`config.mk`:
```
export PLATFORM = asap7
export DESIGN_NAME = barrier_ctrl
export DESIGN_NICKNAME = d
export VERILOG_FILES = /design/src/rtl/barrier_ctrl.sv
export SDC_FILE = /design/constraint.sdc
export NUM_CORES = 1
export LEC_CHECK = 0
export BUFFER_PORTS_ARGS = -buffer_cell BUFx2_ASAP7_75t_R
export CAP_MARGIN = 20
export CELL_PAD_IN_SITES_DETAIL_PLACEMENT = 0
export CELL_PAD_IN_SITES_GLOBAL_PLACEMENT = 1
export CORE_MARGIN = 1.5
export CORE_UTILIZATION = 35
export CORNER = BC
export CTS_CLUSTER_DIAMETER = 25
export DETAILED_ROUTE_END_ITERATION = 12
export PLACE_DENSITY_LB_ADDON = 0.1
export SYNTH_ARGS = -nofsm -noshare
export SYNTH_HDL_FRONTEND = slang
export SYNTH_SLANG_ARGS = --single-unit
```
`constraint.sdc`:
```
# times in ps, capacitances in fF
create_clock -name clock -period 310 [get_ports clock]
set_clock_uncertainty 15 [all_clocks]
set_input_delay 46.5 -clock clock [delete_from_list [all_inputs] [get_ports clock]]
set_output_delay 46.5 -clock clock [all_outputs]
set_load 1 [all_outputs]
```
`src/rtl/barrier_ctrl.sv`:
```
// barrier_ctrl: counting barrier with abort, duplicate detection and sense-reversal release
// Ports:
//   clock, rst_n  - rising-edge clock, asynchronous active-low reset
//   arrive        - per-process barrier entry requests (held until acked)
//   abort         - cancels the current episode (ignored during release)
//   arrive_ack    - combinational per-process acceptance this cycle
//   waiting       - registered bitmap of processes arrived this episode
//   count         - registered popcount of waiting
//   sense         - registered release sense, toggles per completed episode
//   release_o     - registered one-cycle release pulse
//   aborted       - registered one-cycle pulse after an accepted abort
//   dup_err       - sticky flag: a process re-requested while already waiting
module barrier_ctrl #(
    parameter int NPROC = 4,
    parameter int CNT_W = 3
) (
    input  logic             clock,
    input  logic             rst_n,
    input  logic [NPROC-1:0] arrive,
    input  logic             abort,
    output logic [NPROC-1:0] arrive_ack,
    output logic [NPROC-1:0] waiting,
    output logic [CNT_W-1:0] count,
    output logic             sense,
    output logic             release_o,
    output logic             aborted,
    output logic             dup_err
);
    typedef enum logic [1:0] {IDLE, GATHER, RELEASE} state_t;
    state_t           state_q, state_d;
    logic [NPROC-1:0] waiting_q, waiting_d;
    logic [CNT_W-1:0] count_q, count_d, sum;
    logic             sense_q, sense_d;
    logic             release_q, release_d;
    logic             aborted_q, aborted_d;
    logic             dup_err_q, dup_err_d;
    always_comb begin
        arrive_ack = arrive & ~waiting_q & {NPROC{state_q != RELEASE && !abort}};
        sum = count_q;
        for (int i = 0; i < NPROC; i++) sum = sum + CNT_W'(arrive_ack[i]);
        state_d   = state_q;
        waiting_d = waiting_q;
        count_d   = count_q;
        sense_d   = sense_q;
        release_d = 1'b0;
        aborted_d = 1'b0;
        // waiting is all ones in RELEASE, so held arrives there are stalls, not duplicates
        dup_err_d = dup_err_q | (state_q != RELEASE && |(arrive & waiting_q));
        if (state_q == RELEASE) begin
            state_d   = IDLE;
            waiting_d = '0;
            count_d   = '0;
        end else if (abort) begin
            state_d   = IDLE;
            waiting_d = '0;
            count_d   = '0;
            aborted_d = 1'b1;
        end else if (sum == CNT_W'(NPROC)) begin
            state_d   = RELEASE;
            waiting_d = '1;
            count_d   = CNT_W'(NPROC);
            sense_d   = ~sense_q;
            release_d = 1'b1;
        end else begin
            waiting_d = waiting_q | arrive_ack;
            count_d   = sum;
            state_d   = (sum == '0) ? IDLE : GATHER;
        end
    end
    always_ff @(posedge clock or negedge rst_n) begin
        if (!rst_n) begin
            state_q   <= IDLE;
            waiting_q <= '0;
            count_q   <= '0;
            sense_q   <= 1'b0;
            release_q <= 1'b0;
            aborted_q <= 1'b0;
            dup_err_q <= 1'b0;
        end else begin
            state_q   <= state_d;
            waiting_q <= waiting_d;
            count_q   <= count_d;
            sense_q   <= sense_d;
            release_q <= release_d;
            aborted_q <= aborted_d;
            dup_err_q <= dup_err_d;
        end
    end
    assign waiting   = waiting_q;
    assign count     = count_q;
    assign sense     = sense_q;
    assign release_o = release_q;
    assign aborted   = aborted_q;
    assign dup_err   = dup_err_q;
endmodule

```
# --- After elaboration in Yosys (flattened, before gate mapping) ---
# Cells that the tools add are included.
word_totals:
  register_bits: 13
  inputBits: 7
  out_inout_bits: 15
  wordCells: 44
classes:
  addsub: 4
  eq_ne: 3
  n_mux: 15
  n_bitwise: 9
  reduce_logical: 6
op_table:
  columns: ["operator", "n"]
  rows:
  - ["adder 3 x 1 -> 3 bit", 4]
  - ["bitwise AND 4 bit", 3]
  - ["2-to-1 mux 4 bit", 3]
  - ["2-to-1 mux 3 bit", 3]
  - ["2-to-1 mux 1 bit", 6]
  - ["2-to-1 mux 2 bit", 3]
  - ["inverter 4 bit", 1]
  - ["bitwise OR 4 bit", 1]
  - ["OR reduction 4 bit", 1]
  - ["equality test 3 bit (second input constant)", 1]
  - ["zero test 3 bit", 1]
  - ["inverter 1 bit", 3]
  - ["AND reduction 3 bit", 1]
  - ["equality test 2 bit (second input constant)", 1]
  - ["logical AND 1 bit", 2]
  - ["!= test 2 bit (second input constant)", 1]
  - ["zero test 1 bit", 1]
  - ["bitwise OR 1 bit", 1]

# --- Logic depth before layout (Yosys ltp) ---
# Gate-level depths: netlist (run 1).
logic_depth:
  depth_word: 12
  mapped_depth: 12
  mapped_depth_nobuf: 11

# --- Least setup slack after synthesis (run 1) ---
# Ideal clock, no wire load.
synth_path:
  path_kind: "reg-to-reg"
  start: "reg release_o (netlist name)"
  end: "reg sense_q, in the netlist sense"
  setup_time_ps: 15.3
  arrival_time_ps: 296.4
  required_time_ps: 279.7
  slack_ps: -16.7
  stages_incl_launch_ff: 12
  path_buffers: 1
  period_less_slack_ps: 326.7
  path_cell_list: "DFFASRHQNx1 INVx4 AOI21x1 AND3x1 FAx1 INVx1 FAx1 INVx1 FAx1 AND4x1 BUFx6f XNOR2x1"
synth_rtl:
  columns: ["element", "line", "text"]
  rows:
  - ["end signal: assignment", "83", "sense_q <= sense_d;"]
  - ["end: declaration", "33", "logic sense_q, sense_d;"]

==> results.md, run 1 <==
* Worst vdd ir at 5.48 mV
* R2R Path Start: release_o$_DFF_PN0_
* Top-area cell type share of the netlist area at 52.4%
* Post-Syn Instances at 57
* Worst setup EP type: flip-flop
* Max Cap Viol at 0
* CP Class: flip-flop to flip-flop
* Count of different cell masters after synthesis at 19
* Diode count at 0
* Endpoints failing hold at 0
* Nets at 110
* Initial Util at 38.5%
* Max Slew Vio Count at 0
* Global route overflow at 0
* Hold Path Class: primary input to asynchronous set/reset pin
* Fin area at 12.4 um2
* Top cells by area, synth: DFFASRHQNx1, FAx1, INVx1
* Worst slack, placed at -6.66 ps
* Core area at 22.6 um2
* Largest net degree at the start of global routing at 13
* Area of the mapped netlist at 8.68 um2
* Sequential power share at 37.2%
* I/O Buffers at 21
* Slew margin rel. at 87.1%
* YS warnings at 1
* CP required at 311 ps
* Clock sinks at 12
* Placed Cells incl. Taps at 128
* Post-Layout Cell Count at 132
* Logic pwr share at 47.5%
* Area delta synth->final at 43.2%
* Psw at 72.0 uW
* Critical Path Source Type: flip-flop
* Drt via density at 4.66
* Leak at 0.00599 uW
* Pwr Density at 16400 nW/um2
* Hold slack at 2.53 ps
* # hold bufs at CTS at 0
* CP arrival at 302 ps
* Clock share of power at 15.3%
* Final GP Congestion at 0.482
* Worst-margin pin slew at 41.4 ps
* Die Area at 63.6 um2
* Commonest cells after routing, fill and taps aside: BUFx2, INVx1, DFFASRHQNx1, TIEHIx1, BUFx3
* CTS root buffer: BUFx2
* Avg Cell Area, Syn at 0.152 um2
* Placed inst area at 12.1 um2
* Final Setup Violations at 0
* Detail Route Antenna Nets at 0
* DRT Pass-1 Iters at 2
* Total CTS buffers at 3
* Vias in the first global route at 655
* Min cycle time layout at 301 ps
* Status: finished clean
* Most common cell after layout, fill and taps aside: BUFx2
* Flop-to-flop setup slack at 9 ps
* Crit-path max FO at 6
* Worst skew pair latency at 30 ps
* CTS tree: built
* GRT Overall Usage at 3.76%
* Final setup margin at 8.89 ps
* Global-route wire length before repair at 286 um
* Pint at 132 uW
* Period utilisation layout at 97.1%
* Tot Pwr at 204 uW
* Routed wl M3 at 76 um
* Dpl hpwl at 144 um
* Wirelength, routed at 170 um
* Num ports at 22
* H-tree levels at 1
* Worst Reg-to-Reg Cells at 11
* RR Endpoint: sense$_DFFE_PN0P_
* Fmax at 3320 MHz
* Vias after detailed routing at 615
* CTS clock-pin slew for the worst setup and hold paths at 16 ps
* Share of cells above drive strength 1 at 48.0%
* Maximum clock insertion buffer count at 2
* RSZ-0062 raised after global routing: true
* Sw frac at 35.4%
* Cell taking the most area after synthesis: DFFASRHQNx1
* Sum of routed wire segments on M2 at 59 um
* Starting DRT DRC Count at 2
* Post-route DRC at 0
* M4 routed wirelength at 18 um
* Post-synthesis sequential area ratio at 52.4%
* Row cnt at 17
* Synth Register Bits at 12
* Die X at 7.98 um
* DR WL/cell at 1.29 um
* Die Ht at 7.98 um
==> critical path, stage by stage, from the launching register on <==
cell         delay [ps]
DFFASRHQNx1          48
INVx4                 7
AOI21x1              16
AND3x2               27
FAx1                 28
INVx1                14
FAx1                 19
INVx1                12
FAx1                 19
XOR2x2               29
AND4x2               33
XNOR2x1              18
==> metal layers <==
metal	track usage [%]	part of all wire [%]	up-vias
M1	-	-	236
M2	7.50	35	326
M3	6.95	45	37
M4	2.17	11	16
M5	2.00	8.8	0
M6	0	0	0
M7	0	0	-
==> Yosys cell counts <==
master        n
FAx1          3
TIEHIx1       1
INVx4         1
AO21x1        2
AOI21x1       2
AO221x1       1
DFFASRHQNx1  12
AO21x2        4
AND4x1        1
NAND2x1       1
AND2x2        2
INVx1        13
NOR2x1        2
XNOR2x1       1
AND3x1        4
AO22x1        1
XOR2x2        1
BUFx6f        1
OR2x2         4
==> through the flow <==
step / setup TNS, ps / util [%]
3_5_place_dp: -26.2 / 53.7
2_1_floorplan: -29.9 / -
6_report: 0 / 55.1
5_1_grt: -10.6 / 55.1
4_1_cts: 0 / 54.6
3_3_place_gp: -18.4 / 53.7
==> worst max path at each step <==
stage | start | endpoint | cells after the start
2_1_floorplan | release_o$_DFF_PN0_ | sense$_DFFE_PN0P_ | 11
3_3_place_gp | abort | sense$_DFFE_PN0P_ | 11
5_1_grt | release_o$_DFF_PN0_ | sense$_DFFE_PN0P_ | 11
4_1_cts | release_o$_DFF_PN0_ | sense$_DFFE_PN0P_ | 11
3_5_place_dp | abort | sense$_DFFE_PN0P_ | 11
6_report | release_o$_DFF_PN0_ | sense$_DFFE_PN0P_ | 11
==> cell families after synthesis <==
| family | Yosys count | share of synthesized area (%) |
|---|---|---|
| buf+inv | 15 | 9.24 |
| fa+ha+maj | 3 | 7.06 |
| flops | 12 | 52.4 |
| other cells | 1 | 0.504 |
| simple gates | 14 | 14.3 |
| xor+xnor | 2 | 3.87 |
| compound gates | 10 | 12.6 |
==> what timing repair did <==
item / 4_1_cts / 5_1_grt
setup buffers: 0 / 1
setup endpoints to repair: 0 / 5
gates resized for setup: 0 / 1
==> area by class of cell <==
class	instances	area, um2
multi-input cells	29	3.34
flip-flops and latches	12	4.55
tie cells	12	0.525
clock buffers	3	0.219
fillers	128	10.1
repair buffers	28	2.14
inverters	14	0.656
well taps	34	0.991
==> sequential cells by signal, summed over array words and instances (netlist names) <==
register / cells
dup_err: 1
waiting: 4
state_q: 1
sense: 1
aborted: 1
count: 3
release_o: 1
==> power by group through the flow <==
stage | Sequential [uW] | Combinational [uW] | Clock [uW]
finish | 75.7 | 96.7 | 31.3
floorplan | 77.0 | 58.6 | 0
detailed placement | 77.2 | 96.9 | 0
CTS | 75.9 | 97.4 | 31.7
global route | 76.5 | 102 | 34.3
global placement | 76.8 | 96.9 | 0
Note: power is estimated with default switching activity, not from simulation.
==> run 2: changes to the inputs <==
- CORE_UTILIZATION: 35 -> 37
- CTS_BUF_LIST: default -> BUFx8_ASAP7_75t_R
- TNS_END_PERCENT: default -> 20
==> run 2 against run 1 <==
  * Combinational power shrank 0.6%
  * First-iteration DRC count grew to 6.5 times the previous value
  * Sequential power grew 0.9%
  * Critical path type unchanged
  * Clock power grew to 2.5 times the previous value
  * Utilization grew 2.6 points
  * Global-route usage grew 0.066 points
==> results.md, run 2 (synthesized netlist as in run 1, its figures left out) <==
* Status: finished clean
* Leak at 0.00633 uW (+5.8%)
* Crit-path max FO at 6 (unchanged)
* Row cnt at 17 (unchanged)
* Die Ht at 7.84 um (-1.7%)
* Share of cells above drive strength 1 at 47.4% (-0.54 points)
* Period utilisation layout at 95.6% (-1.6 points)
* Worst setup EP type: flip-flop
* Fmax at 3380 MHz (+1.6%)
* Global route overflow at 0 (unchanged)
* Nets at 108 (-1.8%)
* Endpoints failing hold at 0 (unchanged)
* Pwr Density at 19800 nW/um2 (+21%)
* Core area at 22.1 um2 (-2.2%)
* Drt via density at 4.66 (+0.11%)
* CP Class: flip-flop to flip-flop
* Filler Cell Count at 126 (-1.6%)
* Max Slew Vio Count at 0 (unchanged)
* Placed inst area at 12.0 um2 (-0.72%)
* Vias after detailed routing at 611 (-0.65%)
* Global-route wire length before repair at 288 um (+0.70%)
* Final GP Congestion at 0.492 (+2.1%)
* Storage cell area at 4.55 um2 (unchanged)
* Commonest cells after routing, fill and taps aside: BUFx2, INVx1, DFFASRHQNx1, TIEHIx1, BUFx3
* Most common cell after layout, fill and taps aside: BUFx2
* Total CTS buffers at 3 (unchanged)
* Wirelength, routed at 173 um (+1.8%)
* Slew margin rel. at 87.6% (+0.53 points)
* Min cycle time layout at 296 ps (-4.86 ps)
* RR Endpoint: sense$_DFFE_PN0P_
* Final TNS setup at 0 ps (unchanged)
* Clock sinks at 12 (unchanged)
* Max reg flops at 4 (unchanged)
* Num ports at 22 (unchanged)
* CTS clock-pin slew for the worst setup and hold paths at 9 ps (-7 ps)
* Post-CTS Setup Bufs at 0 (unchanged)
* RSZ-0062 raised after global routing: false
* Worst skew pair latency at 32 ps (+3 ps)
* Post-route DRC at 0 (unchanged)
* Detail Route Antenna Nets at 0 (unchanged)
* R2R Path Start: release_o$_DFF_PN0_
* Dpl hpwl at 145 um (+1.1%)
* Flop-to-flop setup slack at 14 ps (+5 ps)
* Area delta synth->final at 46.7%
* CTS root buffer: BUFx8
* Diode count at 0 (unchanged)
* Fin area at 12.7 um2 (+2.5%)
* Initial Util at 39.3% (+0.86 points)
* DRT Pass-1 Iters at 2 (unchanged)
* CTS tree: built
* Final Setup Violations at 0 (unchanged)
* GRT Overall Usage at 3.83% (+0.066 points)
* Largest net degree at the start of global routing at 13 (unchanged)
* CP required at 313 ps (+2 ps)
* Worst-margin pin slew at 39.7 ps (-1.68 ps)
* Starting DRT DRC Count at 13 (+11)
* I/O Buffers at 21 (unchanged)
* Worst Reg-to-Reg Cells at 11 (unchanged)
* Die X at 7.84 um (-1.7%)
* Tot Pwr at 252 uW (+24%)
* # hold bufs at CTS at 0 (unchanged)
* Vias in the first global route at 656 (+0.15%)
* H-tree levels at 1 (unchanged)
* Maximum clock insertion buffer count at 2 (unchanged)
* Fin util at 57.7% (+2.6 points)
* Critical Path Source Type: flip-flop
* Multi-input gate area at 3.34 um2 (unchanged)
* Die Area at 61.5 um2 (-3.4%)
* Hold Path Class: primary input to asynchronous set/reset pin
* Worst vdd ir at 6.25 mV (+14%)
* CP arrival at 299 ps (-2 ps)
* DR WL/cell at 1.32 um (+2.5%)
* Max Cap Viol at 0 (unchanged)
[run 2: cell types whose count changed in the layout (fill, tap and decap cells not counted), sizes merged]
cell and delta:
BUF -1
[run 2: worst max path at each step]
stage,slack (ps),endpoint,cells past startpoint,startpoint
after floorplan,-9,sense$_DFFE_PN0P_,11,release_o$_DFF_PN0_
after detailed placement,-4,sense$_DFFE_PN0P_,11,abort
after CTS,6,sense$_DFFE_PN0P_,11,release_o$_DFF_PN0_
after global placement,-2,sense$_DFFE_PN0P_,11,abort
final,14,sense$_DFFE_PN0P_,11,release_o$_DFF_PN0_
after global routing,0.09,sense$_DFFE_PN0P_,11,release_o$_DFF_PN0_
[run 2: area by class of cell]
| class | count | share of cell area, % |
|---|---|---|
| Clock buffer | 4 | 5.50 |
| Tap cell | 34 | 7.79 |
| Inverter | 14 | 5.15 |
| Timing Repair Buffer | 26 | 15.5 |
| Tie cell | 12 | 4.12 |
| Sequential cell | 12 | 35.7 |
| Multi-Input combinational cell | 29 | 26.2 |
[run 2: repair_timing]
action                                  4_1_cts  5_1_grt
hold endpoints to repair                      0        0
endpoints found under the setup margin        0        5
gates resized for setup                       0        1
[run 2: report_power, final]
group	leakage (uW)	total, uW	internal [uW]	switching, uW
Sequential	0.00135	76.4	67.7	8.71
Combinational	0.00437	96.1	50.2	45.9
Clock	0.000609	79.1	58.1	21.1
Total	0.00633	252	176	75.7
[run 2: through the flow]
stage	setup slack, ps	std cells	hold slack (ps)
after global placement	-1.61	127	25.9
after detailed placement	-3.77	127	26.8
after CTS	5.84	131	1.87
after global routing	0.0887	131	2.07
final	13.8	131	1.23
after floorplan	-9.00	68	14.6
[run 2: worst max-delay path, cell delays in order (launching register included)]
cell and delay (ps):
DFFASRHQNx1 46, INVx4 7, AOI21x1 16, AND3x2 27, FAx1 28, INVx1 14
FAx1 18, INVx1 12, FAx1 18, XOR2x2 29, AND4x2 33, XNOR2x1 18
[run 2: metal layers]
metal	routed length, um	vias up	global-route usage, %
M1	-	233	-
M2	60	331	7.43
M3	85	34	7.81
M4	21	13	2.55
M5	6	0	0.980
M6	0	0	0
M7	0	-	0
==> run 3: changes to the inputs <==
- CORE_MARGIN: 1.5 -> default
==> run 3 against run 2 <==
  * Worst hold slack improved by 0.15 ps
  * First-iteration DRC count increased by 110%
  * Total power decreased by 6.1%
  * Fmax decreased by 1.2%
  * Critical endpoint unchanged
  * Largest power group unchanged
==> results.md, run 3 (synthesized netlist as in run 1, its figures left out) <==
* Status: finished clean
* Slew margin rel. at 87.5% (about the same)
* Fin area at 12.6 um2 (-0.69%)
* Worst setup EP type: flip-flop
* Most common cell after layout, fill and taps aside: BUFx2
* Drt via density at 4.69 (+0.65%)
* Final GP Congestion at 0.482 (-2.1%)
* Total CTS buffers at 3 (unchanged)
* Commonest cells after routing, fill and taps aside: BUFx2, INVx1, DFFASRHQNx1, TIEHIx1, BUFx3
* CP Class: flip-flop to flip-flop
* I/O Buffers at 21 (unchanged)
* Initial Util at 39.3% (unchanged)
* Period utilisation layout at 96.8% (+1.2 points)
* Final Setup Violations at 0 (unchanged)
* Tot Pwr at 236 uW (-6.1%)
* Share of cells above drive strength 1 at 47.4% (unchanged)
* Hold Path Class: primary input to asynchronous set/reset pin
* H-tree levels at 1 (unchanged)
* Min cycle time layout at 300 ps (+3.69 ps)
* Crit-path max FO at 6 (unchanged)
* Largest net degree at the start of global routing at 13 (unchanged)
* # hold bufs at CTS at 0 (unchanged)
* Post-Layout Cell Count at 131 (unchanged)
* Endpoints failing hold at 0 (unchanged)
* Vias in the first global route at 635 (-3.2%)
* Dpl hpwl at 131 um (-9.7%)
* Detail Route Antenna Nets at 0 (unchanged)
* M4 routed wirelength at 13 um (-38%)
* GRT Overall Usage at 4.81% (+0.98 points)
* Worst vdd ir at 4.48 mV (-28%)
* Maximum clock insertion buffer count at 2 (unchanged)
* Num ports at 22 (unchanged)
* Sum of routed wire segments on M2 at 61 um (+1.7%)
* Post-route DRC at 0 (unchanged)
* Diode count at 0 (unchanged)
* Die Area at 46.8 um2 (-24%)
* Global route overflow at 0 (unchanged)
* DR WL/cell at 1.25 um (-5.2%)
* RSZ-0062 raised after global routing: false
* Vias after detailed routing at 615 (+0.65%)
* Filler Cell Count at 116 (-7.9%)
* Clock sinks at 12 (unchanged)
* Nets at 109 (+0.93%)
* Placed Cells incl. Taps at 128 (+0.79%)
* Worst skew pair latency at 32 ps (about the same)
* Leak at 0.00625 uW (-1.4%)
* Critical Path Source Type: flip-flop
* CTS tree: built
* Fmax at 3330 MHz (-1.2%)
* CP required at 314 ps (about the same)
* Area delta synth->final at 45.7%
* Global-route wire length before repair at 279 um (-3.1%)
* Routed wl M3 at 76 um (-11%)
* Pwr Density at 18700 nW/um2 (-5.5%)
* Worst-margin pin slew at 39.9 ps (+0.210 ps)
* Max reg flops at 4 (unchanged)
* Max Cap Viol at 0 (unchanged)
* Placed inst area at 12.1 um2 (+0.73%)
* Die X at 6.84 um (-13%)
* Final TNS setup at 0 ps (unchanged)
* Max Slew Vio Count at 0 (unchanged)
* Post-CTS Setup Bufs at 0 (unchanged)
* Starting DRT DRC Count at 27 (+14)
* Wirelength, routed at 164 um (-5.2%)
* Post_cts resized at 0 (unchanged)
* CTS root buffer: BUFx8
* CTS clock-pin slew for the worst setup and hold paths at 9 ps (about the same)
* Core area at 22.1 um2 (unchanged)
* DRT Pass-1 Iters at 2 (unchanged)
* Die Ht at 6.84 um (-13%)
* CP arrival at 304 ps (+4 ps)
* Row cnt at 17 (unchanged)
run 3: cell count changes in the layout (fill, tap and decap cells not counted):
cell	change
BUFx3	+1
BUFx8	-1
run 3: path summary, 6_finish.rpt:
path | startpoint | end | slack, ps | depth (start not counted)
hold / removal | rst_n | count[0]$_DFF_PN0_ | 1 | 1
hold reg to reg | sense$_DFFE_PN0P_ | sense$_DFFE_PN0P_ | 26 | 1
setup / recovery | release_o$_DFF_PN0_ | sense$_DFFE_PN0P_ | 10 | 11
setup reg to reg | release_o$_DFF_PN0_ | sense$_DFFE_PN0P_ | 10 | 11
max in group asynchronous | rst_n | waiting[3]$_DFF_PN0_ | 269 | 1
min in group clock | abort | aborted$_DFF_PN0_ | 15 | 2
run 3: area by class of cell:
| cell class | instances | area [um2] | area share [%] |
|---|---|---|---|
| tie cells | 12 | 0.525 | 4.15 |
| well taps | 34 | 0.991 | 7.84 |
| flip-flops and latches | 12 | 4.55 | 36.0 |
| multi-input cells | 29 | 3.34 | 26.4 |
| repair buffers | 27 | 2.06 | 16.3 |
| inverters | 14 | 0.656 | 5.19 |
| clock buffers | 3 | 0.525 | 4.15 |
run 3: where the power goes:
group / switching, uW / total, uW / leakage, uW / internal, uW
registers: 8.57 / 76.3 / 0.00135 / 67.7
clock network: 19.8 / 63.5 / 0.000457 / 43.7
logic: 45.7 / 96.4 / 0.00444 / 50.7
total: 74.1 / 236 / 0.00625 / 162
run 3: per-stage QoR:
step / setup slack (ps) / hold WS, ps / util, %
floorplan: -9.00 / 14.6 / -
global placement: -4.01 / 25.7 / 54.9
detailed placement: -4.51 / 25.1 / 54.9
CTS: 5.39 / 1.86 / 57.2
global route: 1.47 / 2.60 / 57.3
finish: 10.1 / 1.38 / 57.3
run 3: worst max-delay path, cell delays in order (launching register included):
cell	delay, ps
DFFASRHQNx1	46
INVx4	7
AOI21x1	16
AND3x2	27
FAx1	29
INVx1	14
FAx1	19
INVx1	13
FAx1	18
XOR2x2	29
AND4x2	33
XNOR2x1	18
run 3: metal layers:
layer	track usage, %	part of all wire (%)
M2	9.69	37
M3	8.51	46
M4	1.72	7.9
M5	4.03	7.9
M6	0	0
M7	0	0
